$ cat config.mk
export PLATFORM = ihp-sg13g2
export DESIGN_NAME = mult_sequencer_flat
export DESIGN_NICKNAME = d
export VERILOG_FILES = /design/src/rtl/mult_pkg.sv /design/src/rtl/mult_sequencer_if.sv /design/src/rtl/mult_step.sv /design/src/rtl/mult_sequencer.sv /design/src/flat_wrapper.sv
export SDC_FILE = /design/constraint.sdc
export NUM_CORES = 1
export LEC_CHECK = 0
export ABC_AREA = 0
export BUFFER_PORTS_ARGS = -buffer_cell sg13g2_buf_4
export CORE_MARGIN = 22
export CORE_UTILIZATION = 55
export CTS_CLUSTER_DIAMETER = 30
export CTS_CLUSTER_SIZE = 8
export DETAILED_ROUTE_END_ITERATION = 8
export HOLD_SLACK_MARGIN = 0.12
export PLACE_DENSITY = 0.74
export SYNTH_ARGS = -nofsm -noshare
export SYNTH_HDL_FRONTEND = slang
export SYNTH_SLANG_ARGS = --single-unit
$ cat constraint.sdc
create_clock -name clk -period 5.9 [get_ports clk]
set_input_delay 0 -clock clk [delete_from_list [all_inputs] [get_ports clk]]
set_output_delay 0 -clock clk [all_outputs]
set_load 0.05 [all_outputs]
$ cat src/rtl/mult_pkg.sv
// Shared types and helpers for the sequential and combinational multipliers.
//   state_e       : sequencer FSM states
//   DEFAULT_WIDTH : default operand width
//   twos_neg()    : two's-complement negate of a value up to MAX_PW bits.
//                   Callers zero-extend into MAX_PW bits and truncate the result back.
package mult_pkg;

  localparam int unsigned DEFAULT_WIDTH = 32;
  localparam int unsigned MAX_PW        = 128;

  typedef enum logic [1:0] {
    IDLE = 2'd0,
    RUN  = 2'd1,
    FIX  = 2'd2,
    DONE = 2'd3
  } state_e;

  // Low-order bits of the result are the correct negation at any narrower width.
  function automatic logic [MAX_PW-1:0] twos_neg(input logic [MAX_PW-1:0] x);
    return ~x + MAX_PW'(1);
  endfunction

endpackage

$ cat src/rtl/mult_sequencer_if.sv
// Operand/product handshake bundle for mult_sequencer.
//   in_valid/in_ready/a/b           : operand channel
//   out_valid/out_ready/product     : result channel
//   busy                            : block is not idle
// master = producer/consumer side, slave = multiplier side.
interface mult_sequencer_if
  import mult_pkg::*;
#(
  parameter int unsigned WIDTH = DEFAULT_WIDTH
) ();

  logic                 in_valid;
  logic                 in_ready;
  logic [WIDTH-1:0]     a;
  logic [WIDTH-1:0]     b;
  logic                 out_valid;
  logic                 out_ready;
  logic [2*WIDTH-1:0]   product;
  logic                 busy;

  modport master (
    output in_valid, a, b, out_ready,
    input  in_ready, out_valid, product, busy
  );

  modport slave (
    input  in_valid, a, b, out_ready,
    output in_ready, out_valid, product, busy
  );

endinterface

$ cat src/rtl/mult_step.sv
// One shift-add step: acc_next = bit_in ? acc + (a_ext << sh) : acc, modulo 2^(2*WIDTH).
//   acc, a_ext : 2*WIDTH-bit accumulator and sign-extended multiplicand
//   sh         : shift amount (current multiplier bit index)
//   bit_in     : current multiplier magnitude bit
//   acc_next   : updated accumulator
module mult_step #(
  parameter int unsigned WIDTH = 32
) (
  input  logic [2*WIDTH-1:0]                        acc,
  input  logic [2*WIDTH-1:0]                        a_ext,
  input  logic [((WIDTH > 1) ? $clog2(WIDTH) : 1)-1:0] sh,
  input  logic                                      bit_in,
  output logic [2*WIDTH-1:0]                        acc_next
);

  assign acc_next = bit_in ? (acc + (a_ext << sh)) : acc;

endmodule

$ cat src/rtl/mult_sequencer.sv
// Multi-cycle signed multiplier: accepts a WIDTHxWIDTH operand pair, runs WIDTH
// shift-add steps on |b| through one shared mult_step, fixes the sign, then
// presents the 2*WIDTH-bit product until the consumer takes it.
//   clk, rst_n : clock, synchronous active-low reset
//   bus        : mult_sequencer_if.slave (operand and product handshakes, busy)
// WIDTH must be in 2..64 (twos_neg helper works on up to 128 bits).
module mult_sequencer
  import mult_pkg::*;
#(
  parameter int unsigned WIDTH = DEFAULT_WIDTH
) (
  input  logic             clk,
  input  logic             rst_n,
  mult_sequencer_if.slave  bus
);

  localparam int unsigned PW = 2 * WIDTH;
  localparam int unsigned CW = (WIDTH > 1) ? $clog2(WIDTH) : 1;

  state_e          state_q, state_d;
  logic [PW-1:0]   acc_q, acc_d;
  logic [PW-1:0]   a_ext_q;
  logic [WIDTH-1:0] mag_q;
  logic            neg_q;
  logic [CW-1:0]   cnt_q, cnt_d;
  logic            load;
  logic [PW-1:0]   step_acc;
  logic [WIDTH-1:0] b_mag;
  logic            in_ready_q, out_valid_q, busy_q;

  // |b| fits in WIDTH unsigned bits, including the most negative value.
  assign b_mag = bus.b[WIDTH-1] ? (~bus.b + WIDTH'(1)) : bus.b;

  mult_step #(.WIDTH(WIDTH)) u_step (
    .acc      (acc_q),
    .a_ext    (a_ext_q),
    .sh       (cnt_q),
    .bit_in   (mag_q[cnt_q]),
    .acc_next (step_acc)
  );

  // Next-state and datapath control.
  always_comb begin
    state_d = state_q;
    acc_d   = acc_q;
    cnt_d   = cnt_q;
    load    = 1'b0;
    case (state_q)
      IDLE: begin
        if (bus.in_valid) begin
          load    = 1'b1;
          acc_d   = '0;
          cnt_d   = '0;
          state_d = RUN;
        end
      end
      RUN: begin
        acc_d = step_acc;
        cnt_d = cnt_q + CW'(1);
        if (cnt_q == CW'(WIDTH - 1)) state_d = FIX;
      end
      FIX: begin
        if (neg_q) acc_d = PW'(twos_neg(MAX_PW'(acc_q)));
        state_d = DONE;
      end
      DONE: begin
        if (bus.out_ready) state_d = IDLE;
      end
    endcase
  end

  // State, accumulator and counter.
  always_ff @(posedge clk) begin
    if (!rst_n) begin
      state_q <= IDLE;
      acc_q   <= '0;
      cnt_q   <= '0;
    end else begin
      state_q <= state_d;
      acc_q   <= acc_d;
      cnt_q   <= cnt_d;
    end
  end

  // Operands captured only on the accepting edge.
  always_ff @(posedge clk) begin
    if (!rst_n) begin
      a_ext_q <= '0;
      mag_q   <= '0;
      neg_q   <= 1'b0;
    end else if (load) begin
      a_ext_q <= {{WIDTH{bus.a[WIDTH-1]}}, bus.a};
      mag_q   <= b_mag;
      neg_q   <= bus.b[WIDTH-1];
    end
  end

  // Handshake outputs registered from the next state so they align with state_q.
  always_ff @(posedge clk) begin
    if (!rst_n) begin
      in_ready_q  <= 1'b1;
      out_valid_q <= 1'b0;
      busy_q      <= 1'b0;
    end else begin
      in_ready_q  <= (state_d == IDLE);
      out_valid_q <= (state_d == DONE);
      busy_q      <= (state_d != IDLE);
    end
  end

  assign bus.in_ready  = in_ready_q;
  assign bus.out_valid = out_valid_q;
  assign bus.busy      = busy_q;
  assign bus.product   = acc_q;

endmodule

$ cat src/flat_wrapper.sv
// flat-port wrapper written by rule: the top's interface ports become plain ports
module mult_sequencer_flat import mult_pkg::*;
#(
  parameter int unsigned WIDTH = DEFAULT_WIDTH
)
  (clk, rst_n, bus_in_valid, bus_a, bus_b, bus_out_ready, bus_in_ready, bus_out_valid, bus_product, bus_busy);
  mult_sequencer_if #(.WIDTH(WIDTH)) bus_i ();
  input  logic clk;
  input  logic rst_n;
  input wire logic [$bits(bus_i.in_valid)-1:0] bus_in_valid;
  input wire logic [$bits(bus_i.a)-1:0] bus_a;
  input wire logic [$bits(bus_i.b)-1:0] bus_b;
  input wire logic [$bits(bus_i.out_ready)-1:0] bus_out_ready;
  output wire logic [$bits(bus_i.in_ready)-1:0] bus_in_ready;
  output wire logic [$bits(bus_i.out_valid)-1:0] bus_out_valid;
  output wire logic [$bits(bus_i.product)-1:0] bus_product;
  output wire logic [$bits(bus_i.busy)-1:0] bus_busy;
  assign bus_i.in_valid = bus_in_valid;
  assign bus_i.a = bus_a;
  assign bus_i.b = bus_b;
  assign bus_i.out_ready = bus_out_ready;
  assign bus_in_ready = bus_i.in_ready;
  assign bus_out_valid = bus_i.out_valid;
  assign bus_product = bus_i.product;
  assign bus_busy = bus_i.busy;
  mult_sequencer #(.WIDTH(WIDTH)) u_core (.clk(clk), .rst_n(rst_n), .bus(bus_i));
endmodule
==> metrics, run 1 <==
Routed WL per cell=28.7 um; Max Fclk=210 MHz; grt ovf=0; Buffers on Ports=134; routability cong.=0.542; Top delay family on crit path=compound AO/OA/AOI/OAI gates; Syn Inst Count=2248; Clock Latency Late Sink=0.38 ns; Post-Route WL=74300 um; post-cts resize count=0; kind of start point of the critical path=flip-flop; Seq cells post-synth=139; Mean Syn Cell Area=13.1 sq um; failing checks=fanout limit; Metal4 usage=0.658%; Final Core Density=65.3%; CTS Buf Count=49; Layout Nets=2646; Pint=0.00240 W; TritonRoute pass-1 iters=5; hold_ws=0.184 ns; top cells by area, synth=dfrbpq_1 (23%), mux4_1 (8.6%), o21ai_1 (7.3%), mux2_1 (5.7%), nand2_1 (5.7%); die area=75700 sq um; Final Setup Violations=0; Worst Tran Pin Value=0.557 ns; DR iter-0 viols=1197; share of cells above drive strength 1=8.47%; ys flop type=dfrbpq_1; worst-path maximum fanout=8; combinational power share=19.3%; Final Skew=0.0166 ns; vias in the first global route=16736; Clk Tree Root Cell=buf_8; CP endpoint kind=flip-flop; Hold-fix buffers, CTS=93; setup ws final=1.15 ns; area delta synth->final=16.3%; max-fanout violation count=1; ANT cells=0; max incr delay on CP=0.39 ns; clock buffer depth=3; max-slew headroom at the worst pin=77.8%; most common cell in the synthesized netlist=o21ai_1; DR vias/cell=6.76; CP bufs+invs=3; sequential fraction of the synthesis area=23.2%; largest net degree at the start of global routing=17; H-tree depth=5; # Taps=0; post-CTS setup buffer count=0; Crit Path Class=reg2reg; Metal3 usage=19.7%; minimum clock period=4.75 ns; Worst Path Arrival=5.02 ns; Yosys top cell area share=23.2%; Pwr Density=92.7 nW/um^2; Sw Share=24.2%; Switch Pwr=0.000766 W; Starting Density=56.1%; Yosys warnings=1; total number of vias=17495; Synth Cell Area=29400 sq um; Clk pwr share=37.9%; Synth cell types=40; Boundary Pins=135; RSZ-0062 raised after global routing=false; overall die width=275 um; Clock transition at path regs=0.03 ns; core area=52400 sq um; CP Cell Sequence=buf_1 > buf_1 > buf_1 > mux4_1 > a221oi_1 > nand4_1 > xor2_1 > nand3_1 > nor3_1 > a221oi_1 > o21ai_1 > or3_1 > a21oi_2 > a221oi_1 > nor3_1 > o21ai_1 > a21oi_2 > o21ai_1 > a22oi_1 > o21ai_1 > nand4_1 > mux2_1 > a21o_1; WP data required=6.16 ns; FP Rows=60; CTS tree=done; status=complete, but fails checks; gr usage total=12.6%; CP most frequent cell=o21ai_1; die height=275 um; Synth area leader=dfrbpq_1; HPWL after detailed placement=56600 um; top cells by count, synth=o21ai_1 (237), nand2_1 (232), nor2_1 (206); CTS Sinks=139; DP Worst Slack=1.43 ns; final-report max-slew violation count=0; TNS Setup=0 ns; Critical-path top delay cell=nand4_1; VDD IR max=0.00171 V; final period utilization=80.6%; fillers=2685; worst min-delay path class=in2reg; Max-cap violations=0; Metal2 Use GR=31.1%; global-route wire length before repair=115000 um; DRC=0; busiest grt layer=Metal2; initial antenna violation count=0; Fin. Hold Viols=0; Leakage Power=1350 nW; ANT nets after route=0; Sequential Power Share=42.7%
[tightest hold or removal path, delay by kind of cell]
family	cells	cell delay (ns)
buffers and inverters	2	0.44
AOI/OAI and AO/OA	1	0.05
and+or+nand+nor	1	0.03
[state kept, by name (all words and copies together), names as in the netlist]
name and count:
u_core.bus.busy 1, u_core.neg_q 1, u_core.mag_q 32, u_core.cnt_q 5
u_core.bus.out_valid 1, u_core.a_ext_q 32, u_core.bus.in_ready 1, u_core.state_q 2
u_core.bus.product 64
[cell usage in the layout (no fill, tap or decap), types with 31 or more instances in the layout]
master / netlist / final
nand3_1: 67 / 67
buf_1: 205 / 209
a21o_1: 46 / 46
dlygate4sd3_1: 0 / 93
inv_1: 70 / 81
dfrbpq_1: 139 / 139
nor2b_1: 47 / 47
tiehi: 1 / 139
nand2b_1: 57 / 57
a221oi_1: 31 / 31
nor2_1: 206 / 206
nor3_1: 83 / 83
nand2_1: 232 / 232
mux2_1: 93 / 93
xor2_1: 31 / 31
or2_1: 33 / 33
a21oi_1: 167 / 167
buf_8: 19 / 33
buf_4: 25 / 134
and2_1: 53 / 53
o21ai_1: 237 / 237
xnor2_1: 93 / 93
mux4_1: 66 / 66
a22oi_1: 73 / 73
[per-stage QoR]
stage	instances	instance area (sq um)	power, W
3_3_place_gp	2434	31100	0.00189
5_1_grt	2587	34200	0.00327
2_1_floorplan	2386	30400	0.00179
6_report	2587	34200	0.00317
3_5_place_dp	2434	31100	0.00191
4_1_cts	2587	34200	0.00315
[area by class of cell]
class	instances	area [sq um]	area share, %
multi-input cells	1739	19400	56.8
flip-flops and latches	139	6810	19.9
repair buffers	436	4980	14.6
clock buffers	49	1500	4.40
tie cells	139	1010	2.95
inverters	74	410	1.20
clock inverters	11	59.9	0.175
[logic make-up after synthesis]
kind of cell / after synthesis / synth area share [%]
flip-flops: 139 / 23.2
AND/OR/NAND/NOR: 900 / 26.8
buffers and inverters: 369 / 10.8
XOR/XNOR: 124 / 6.13
AO/OA/AOI/OAI: 556 / 18.8
multiplexers: 159 / 14.3
other: 1 / 0.0247
[metal layers]
metal | vias up | part of all wire [%] | routed length [um]
Metal1 | 8468 | - | -
Metal2 | 8108 | 48 | 36000
Metal3 | 911 | 44 | 32600
Metal4 | 8 | 7.6 | 5650
Metal5 | - | 0.061 | 45
[power by group through the flow]
stage / clock network, W / registers (W) / logic [W]
3_3_place_gp: 0 / 0.00136 / 0.000530
6_report: 0.00120 / 0.00135 / 0.000613
4_1_cts: 0.00120 / 0.00135 / 0.000593
3_5_place_dp: 0 / 0.00136 / 0.000543
5_1_grt: 0.00125 / 0.00136 / 0.000658
2_1_floorplan: 0 / 0.00135 / 0.000435
[final timing paths]
| check | start | end | slack (ns) | depth (start not counted) |
|---|---|---|---|---|
| worst max-delay path | u_core.cnt_q[1] | u_core.bus.product[63] | 1.15 | 23 |
| worst min-delay path | bus_a[9] | u_core.a_ext_q[9] | 0.18 | 4 |
| worst max register to register | u_core.cnt_q[1] | u_core.bus.product[63] | 1.15 | 23 |
| worst min register to register | u_core.a_ext_q[3] | u_core.a_ext_q[3] | 0.30 | 2 |
Note: power is estimated with default switching activity, not from simulation.
==> inputs of run 2 (changes only) <==
Settings changed: ABC_AREA 0 to 1, PLACE_DENSITY 0.74 to 0.78.
Clock period 5.9 ns to 4.16 ns, I/O delays scaled along.
==> metrics, run 2 <==
worst min-delay path class=in2reg; Max Fclk=245 MHz; Clock transition at path regs=0.03 ns; CP endpoint kind=flip-flop; Boundary Pins=135; Final Setup Violations=0; CP bufs+invs=6; FF-to-FF path depth=40; Worst R2R Setup Slack=0.08 ns; global-route wire length before repair=96100 um; Mean Syn Cell Area=11.2 sq um; hold_ws=0.179 ns; Pint=0.00357 W; VDD IR max=0.00511 V; # Taps=0; FP Rows=54; combinational power share=23.9%; Final Core Density=73.0%; Power, Total=0.00487 W; ANT nets after route=0; Final Skew=0.00751 ns; gr usage total=13.0%; Buffers on Ports=134; Switch Pwr=0.00130 W; Syn Inst Count=2083; Crit Path Class=reg2reg; vias in the first global route=14645; CTS Sinks=139; CP most frequent cell=nand2_2; minimum clock period=4.08 ns; count of non-filler cells in the finished layout=2625; Clock Latency Late Sink=0.37 ns; commonest non-fill, non-tap cell in the layout=nand2_1; core area=41800 sq um; WHS Path Cells=4; status=complete, but fails checks; sequential fraction of the synthesis area=29.3%; Synth area leader=dfrbpq_1; Clk pwr share=34.2%; DR iter-0 viols=1220; max incr delay on CP=0.19 ns; WP data required=4.41 ns; top cells by count, synth=nand2_1 (381), nor2_1 (257), o21ai_1 (242); die height=249 um; Sequential Power Share=41.9%; final period utilization=98.1%; Top delay family on crit path=simple AND/OR/NAND/NOR gates; commonest non-fill, non-tap cells in the layout=nand2_1 (355), inv_1 (244), o21ai_1 (242); routability cong.=0.530; RSZ-0062 raised after global routing=true; Synth Cell Area=23200 sq um; die area=62200 sq um; Max-cap violations=0; Cells after DPL=2377; overall die width=249 um; grt ovf=0; Synth cell types=31; max-slew headroom at the worst pin=84.2%; Clk Tree Root Cell=buf_8; cell count along the critical path=40; final-report max-slew violation count=0; Starting Density=55.5%; CTS tree=done; Post-Route WL=61600 um; ys flop type=dfrbpq_1; Critical-path top delay cell=dfrbpq_2; Fin. Hold Viols=0; Sw Share=26.7%; failing checks=fanout limit; Largest register FFs=64; Yosys warnings=1; share of cells above drive strength 1=11.5%; TritonRoute pass-1 iters=5; CTS Buf Count=49; total number of vias=15959; H-tree depth=5; max-fanout violation count=1; Worst Tran Pin Value=0.397 ns; ANT cells=0; area delta synth->final=31.5%; fillers=2013; Leakage Power=914 nW; Layout Nets=2684; most common cell in the synthesized netlist=nand2_1; top cells by area, synth=dfrbpq_1 (29%), nand2_1 (12%), o21ai_1 (9.5%), nor2_1 (8.0%), a21oi_1 (6.7%); initial antenna violation count=0; Pwr Density=159 nW/um^2; worst-path maximum fanout=4; DR vias/cell=6.08; Yosys top cell area share=29.3%; HPWL after detailed placement=44900 um; kind of start point of the critical path=flip-flop; largest net degree at the start of global routing=17; Routed WL per cell=23.5 um; clock buffer depth=3; Worst Path Arrival=4.33 ns; Seq cells post-synth=139; DRC=0
[run 2: kinds of logic (layout without fill, tap and decap cells)]
group / Yosys count / in the layout / synth area share [%]
AND/OR/NAND/NOR: 986 / 986 / 34.2
buffers and inverters: 375 / 779 / 10.1
AO/OA/AOI/OAI: 527 / 527 / 22.6
multiplexers: 15 / 15 / 1.17
flip-flops: 139 / 139 / 29.3
other: 1 / 139 / 0.0312
XOR/XNOR: 40 / 40 / 2.50
[run 2: per-layer routing]
metal / up-vias / global-route usage (%) / routed length (um)
Metal5: - / 0 / 92
Metal3: 793 / 18.7 / 24700
Metal2: 7263 / 33.9 / 31300
Metal1: 7894 / - / -
Metal4: 9 / 1.08 / 5530
[run 2: layout make-up]
class                      instances  area (sq um)  area share (%)
clock buffer                      49          1500            4.92
clock inverter                    11          59.9           0.196
inverter                         236          1300            4.25
multi-input combinational       1568         14300            46.9
sequential                       139          6810            22.3
tie                              139          1010            3.30
timing repair buffer             483          5540            18.1
[run 2: timing repair]
action                                  in CTS  in global routing
hold endpoints to repair                    79                  0
gates resized for setup                     27                 54
hold buffers                               112                  0
setup buffers                               75                 30
pin swaps                                   17                 45
endpoints found under the setup margin       7                 34
[run 2: power groups by stage]
stage	clock, W	sequential (W)	combinational (W)
final	0.00167	0.00204	0.00116
after global routing	0.00175	0.00205	0.00127
after CTS	0.00168	0.00204	0.00111
after detailed placement	0	0.00205	0.00101
after global placement	0	0.00205	0.000988
after floorplan	0	0.00212	0.000625
[run 2: tightest hold or removal path, cell delays in order]
cell	delay [ns]
dlygate4sd3_1	0.36
buf_4	0.07
nand2_1	0.04
o21ai_1	0.04
[run 2: through the flow]
step                      cell area, sq um  TNS, ns  setup slack, ns
after floorplan                      24200        0           0.0456
after global placement               26300   -0.618           -0.162
after detailed placement             26300    -1.67           -0.348
after CTS                            30300  -0.0139          -0.0125
after global routing                 30500    -2.11           -0.315
final                                30500        0           0.0805
[run 2: worst paths after layout]
path | to | startpoint
setup / recovery | u_core.bus.product[63] | u_core.bus.product[1]
hold / removal | u_core.a_ext_q[11] | bus_a[11]
setup reg to reg | u_core.bus.product[63] | u_core.bus.product[1]
hold reg to reg | u_core.mag_q[27] | u_core.mag_q[27]
==> inputs of run 3 (changes only) <==
Settings changed: ABC_AREA 1 to unset, PLACE_DENSITY 0.78 to 0.77.
==> metrics, run 3 (synthesized netlist as in run 1, its figures left out) <==
status=complete, but fails checks; DR iter-0 viols=1362; grt ovf=0; Pwr Density=130 nW/um^2; vias in the first global route=17053; WP data required=4.43 ns; initial antenna violation count=0; Largest register FFs=64; Fin. Hold Viols=0; setup ws final=0.123 ns; fillers=2597; # Taps=0; DP Worst Slack=0.171 ns; TritonRoute pass-1 iters=5; share of cells above drive strength 1=9.73%; CP most frequent cell=o21ai_1; max incr delay on CP=0.24 ns; ANT nets after route=0; clock buffer depth=3; Cells after DPL=2466; global-route wire length before repair=116000 um; Crit Path Class=reg2reg; worst-path maximum fanout=8; Final Setup Violations=0; area of the multi-input gates=19400 sq um; Power, Total=0.00453 W; Critical-path top delay cell=dfrbpq_1; commonest non-fill, non-tap cells in the layout=o21ai_1 (237), buf_1 (233), nand2_1 (232); count of non-filler cells in the finished layout=2641; Max Fclk=248 MHz; die area=75700 sq um; minimum clock period=4.04 ns; max-fanout violation count=1; ANT cells=0; Final Skew=0.0386 ns; Clk Tree Root Cell=buf_8; Switch Pwr=0.00111 W; CTS tree=done; FP Rows=60; combinational power share=19.5%; final instance area=34700 sq um; Starting Density=56.1%; Post-Route WL=76100 um; final-report max-slew violation count=0; kind of start point of the critical path=flip-flop; failing checks=fanout limit; core area=52400 sq um; CTS Sinks=139; HPWL after detailed placement=56600 um; Clock Latency Late Sink=0.40 ns; CP bufs+invs=5; CP endpoint kind=flip-flop; DR vias/cell=6.79; commonest non-fill, non-tap cell in the layout=o21ai_1; Routed WL per cell=28.8 um; Sequential Power Share=42.5%; Top delay family on crit path=simple AND/OR/NAND/NOR gates; max-slew headroom at the worst pin=81.6%; Pint=0.00341 W; DRC=0; DP Area=31400 sq um; CTS Buf Count=49; TNS Setup=0 ns; overall die width=275 um; H-tree depth=5; Worst Tran Pin Value=0.461 ns; final period utilization=97.0%; worst min-delay path class=in2reg; Leakage Power=1340 nW; Boundary Pins=135; VDD IR max=0.00384 V; largest net degree at the start of global routing=17; Worst Path Arrival=4.30 ns; gr usage total=12.8%; Clock transition at path regs=0.03 ns; area delta synth->final=18.2%; Buffers on Ports=134; Layout Nets=2700; die height=275 um; total number of vias=17932; register area=6810 sq um; Sw Share=24.5%; Clk pwr share=38.0%; Max-cap violations=0; routability cong.=0.559
run 3: cell types whose count changed in the layout (fill, tap and decap cells not counted), sizes merged, moves of 35 or more:
cell	change
nor3	+35
xnor2	+64
nand2b	-54
nand2	-159
mux4	+66
mux2	+78
inv	-162
a22oi	+44
nor2	-50
run 3: what timing repair did:
| item | 4_1_cts | 5_1_grt |
|---|---|---|
| setup buffers | 0 | 21 |
| hold endpoints to repair | 83 | 2 |
| gates resized for setup | 0 | 14 |
| hold buffers | 92 | 2 |
| setup endpoints to repair | 0 | 5 |
run 3: worst paths after layout:
check / from / end / slack, ns / cells past startpoint
hold / removal: bus_a[21] / u_core.a_ext_q[21] / 0.19 / 4
setup / recovery: u_core.cnt_q[3] / u_core.bus.product[63] / 0.12 / 27
setup reg to reg: u_core.cnt_q[3] / u_core.bus.product[63] / 0.12 / 27
hold reg to reg: u_core.mag_q[0] / u_core.mag_q[0] / 0.32 / 2
run 3: layout make-up:
cell class,count,area share (%)
repair buffers,490,15.8
multi-input cells,1739,56.0
clock buffers,49,4.33
flip-flops and latches,139,19.6
tie cells,139,2.90
clock inverters,11,0.172
inverters,74,1.18
run 3: per-stage QoR:
step / hold slack (ns) / util (%)
finish: 0.187 / 66.3
global route: 0.153 / 66.3
CTS: 0.146 / 65.8
detailed placement: 0.175 / 60.0
global placement: 0.173 / 60.0
floorplan: 0.102 / -
run 3: layer usage:
| layer | share of wire (%) | vias up | track usage (%) | routed length (um) |
|---|---|---|---|---|
| Metal1 | - | 8577 | - | - |
| Metal4 | 8.5 | 12 | 0.863 | 6510 |
| Metal2 | 48 | 8334 | 31.7 | 36700 |
| Metal5 | 0.11 | - | 0 | 86 |
| Metal3 | 43 | 1009 | 19.8 | 32800 |
run 3: worst reg2reg max path: stages (launching register included):
cell and delay, ns:
dfrbpq_1 0.24, buf_2 0.18, buf_1 0.19, buf_1 0.17, nor2b_1 0.15, and2_1 0.12
a221oi_1 0.07, buf_2 0.11, nor3_2 0.14, xnor2_1 0.17, nor4_2 0.23, nand4_1 0.18
nor4_1 0.18, o21ai_1 0.09, o21ai_1 0.06, buf_2 0.12, or3_1 0.12, a21oi_2 0.07
a221oi_1 0.16, nor3_1 0.12, o21ai_1 0.17, a21oi_2 0.10, o21ai_1 0.10, a22oi_1 0.16
o21ai_1 0.13, nand4_1 0.14, mux2_1 0.15, a21o_1 0.11
run 3: power by group through the flow:
| stage | sequential, W | combinational, W | clock (W) |
|---|---|---|---|
| CTS | 0.00192 | 0.000846 | 0.00171 |
| global placement | 0.00193 | 0.000755 | 0 |
| finish | 0.00192 | 0.000884 | 0.00172 |
| floorplan | 0.00192 | 0.000617 | 0 |
| global route | 0.00193 | 0.000951 | 0.00179 |
| detailed placement | 0.00194 | 0.000775 | 0 |
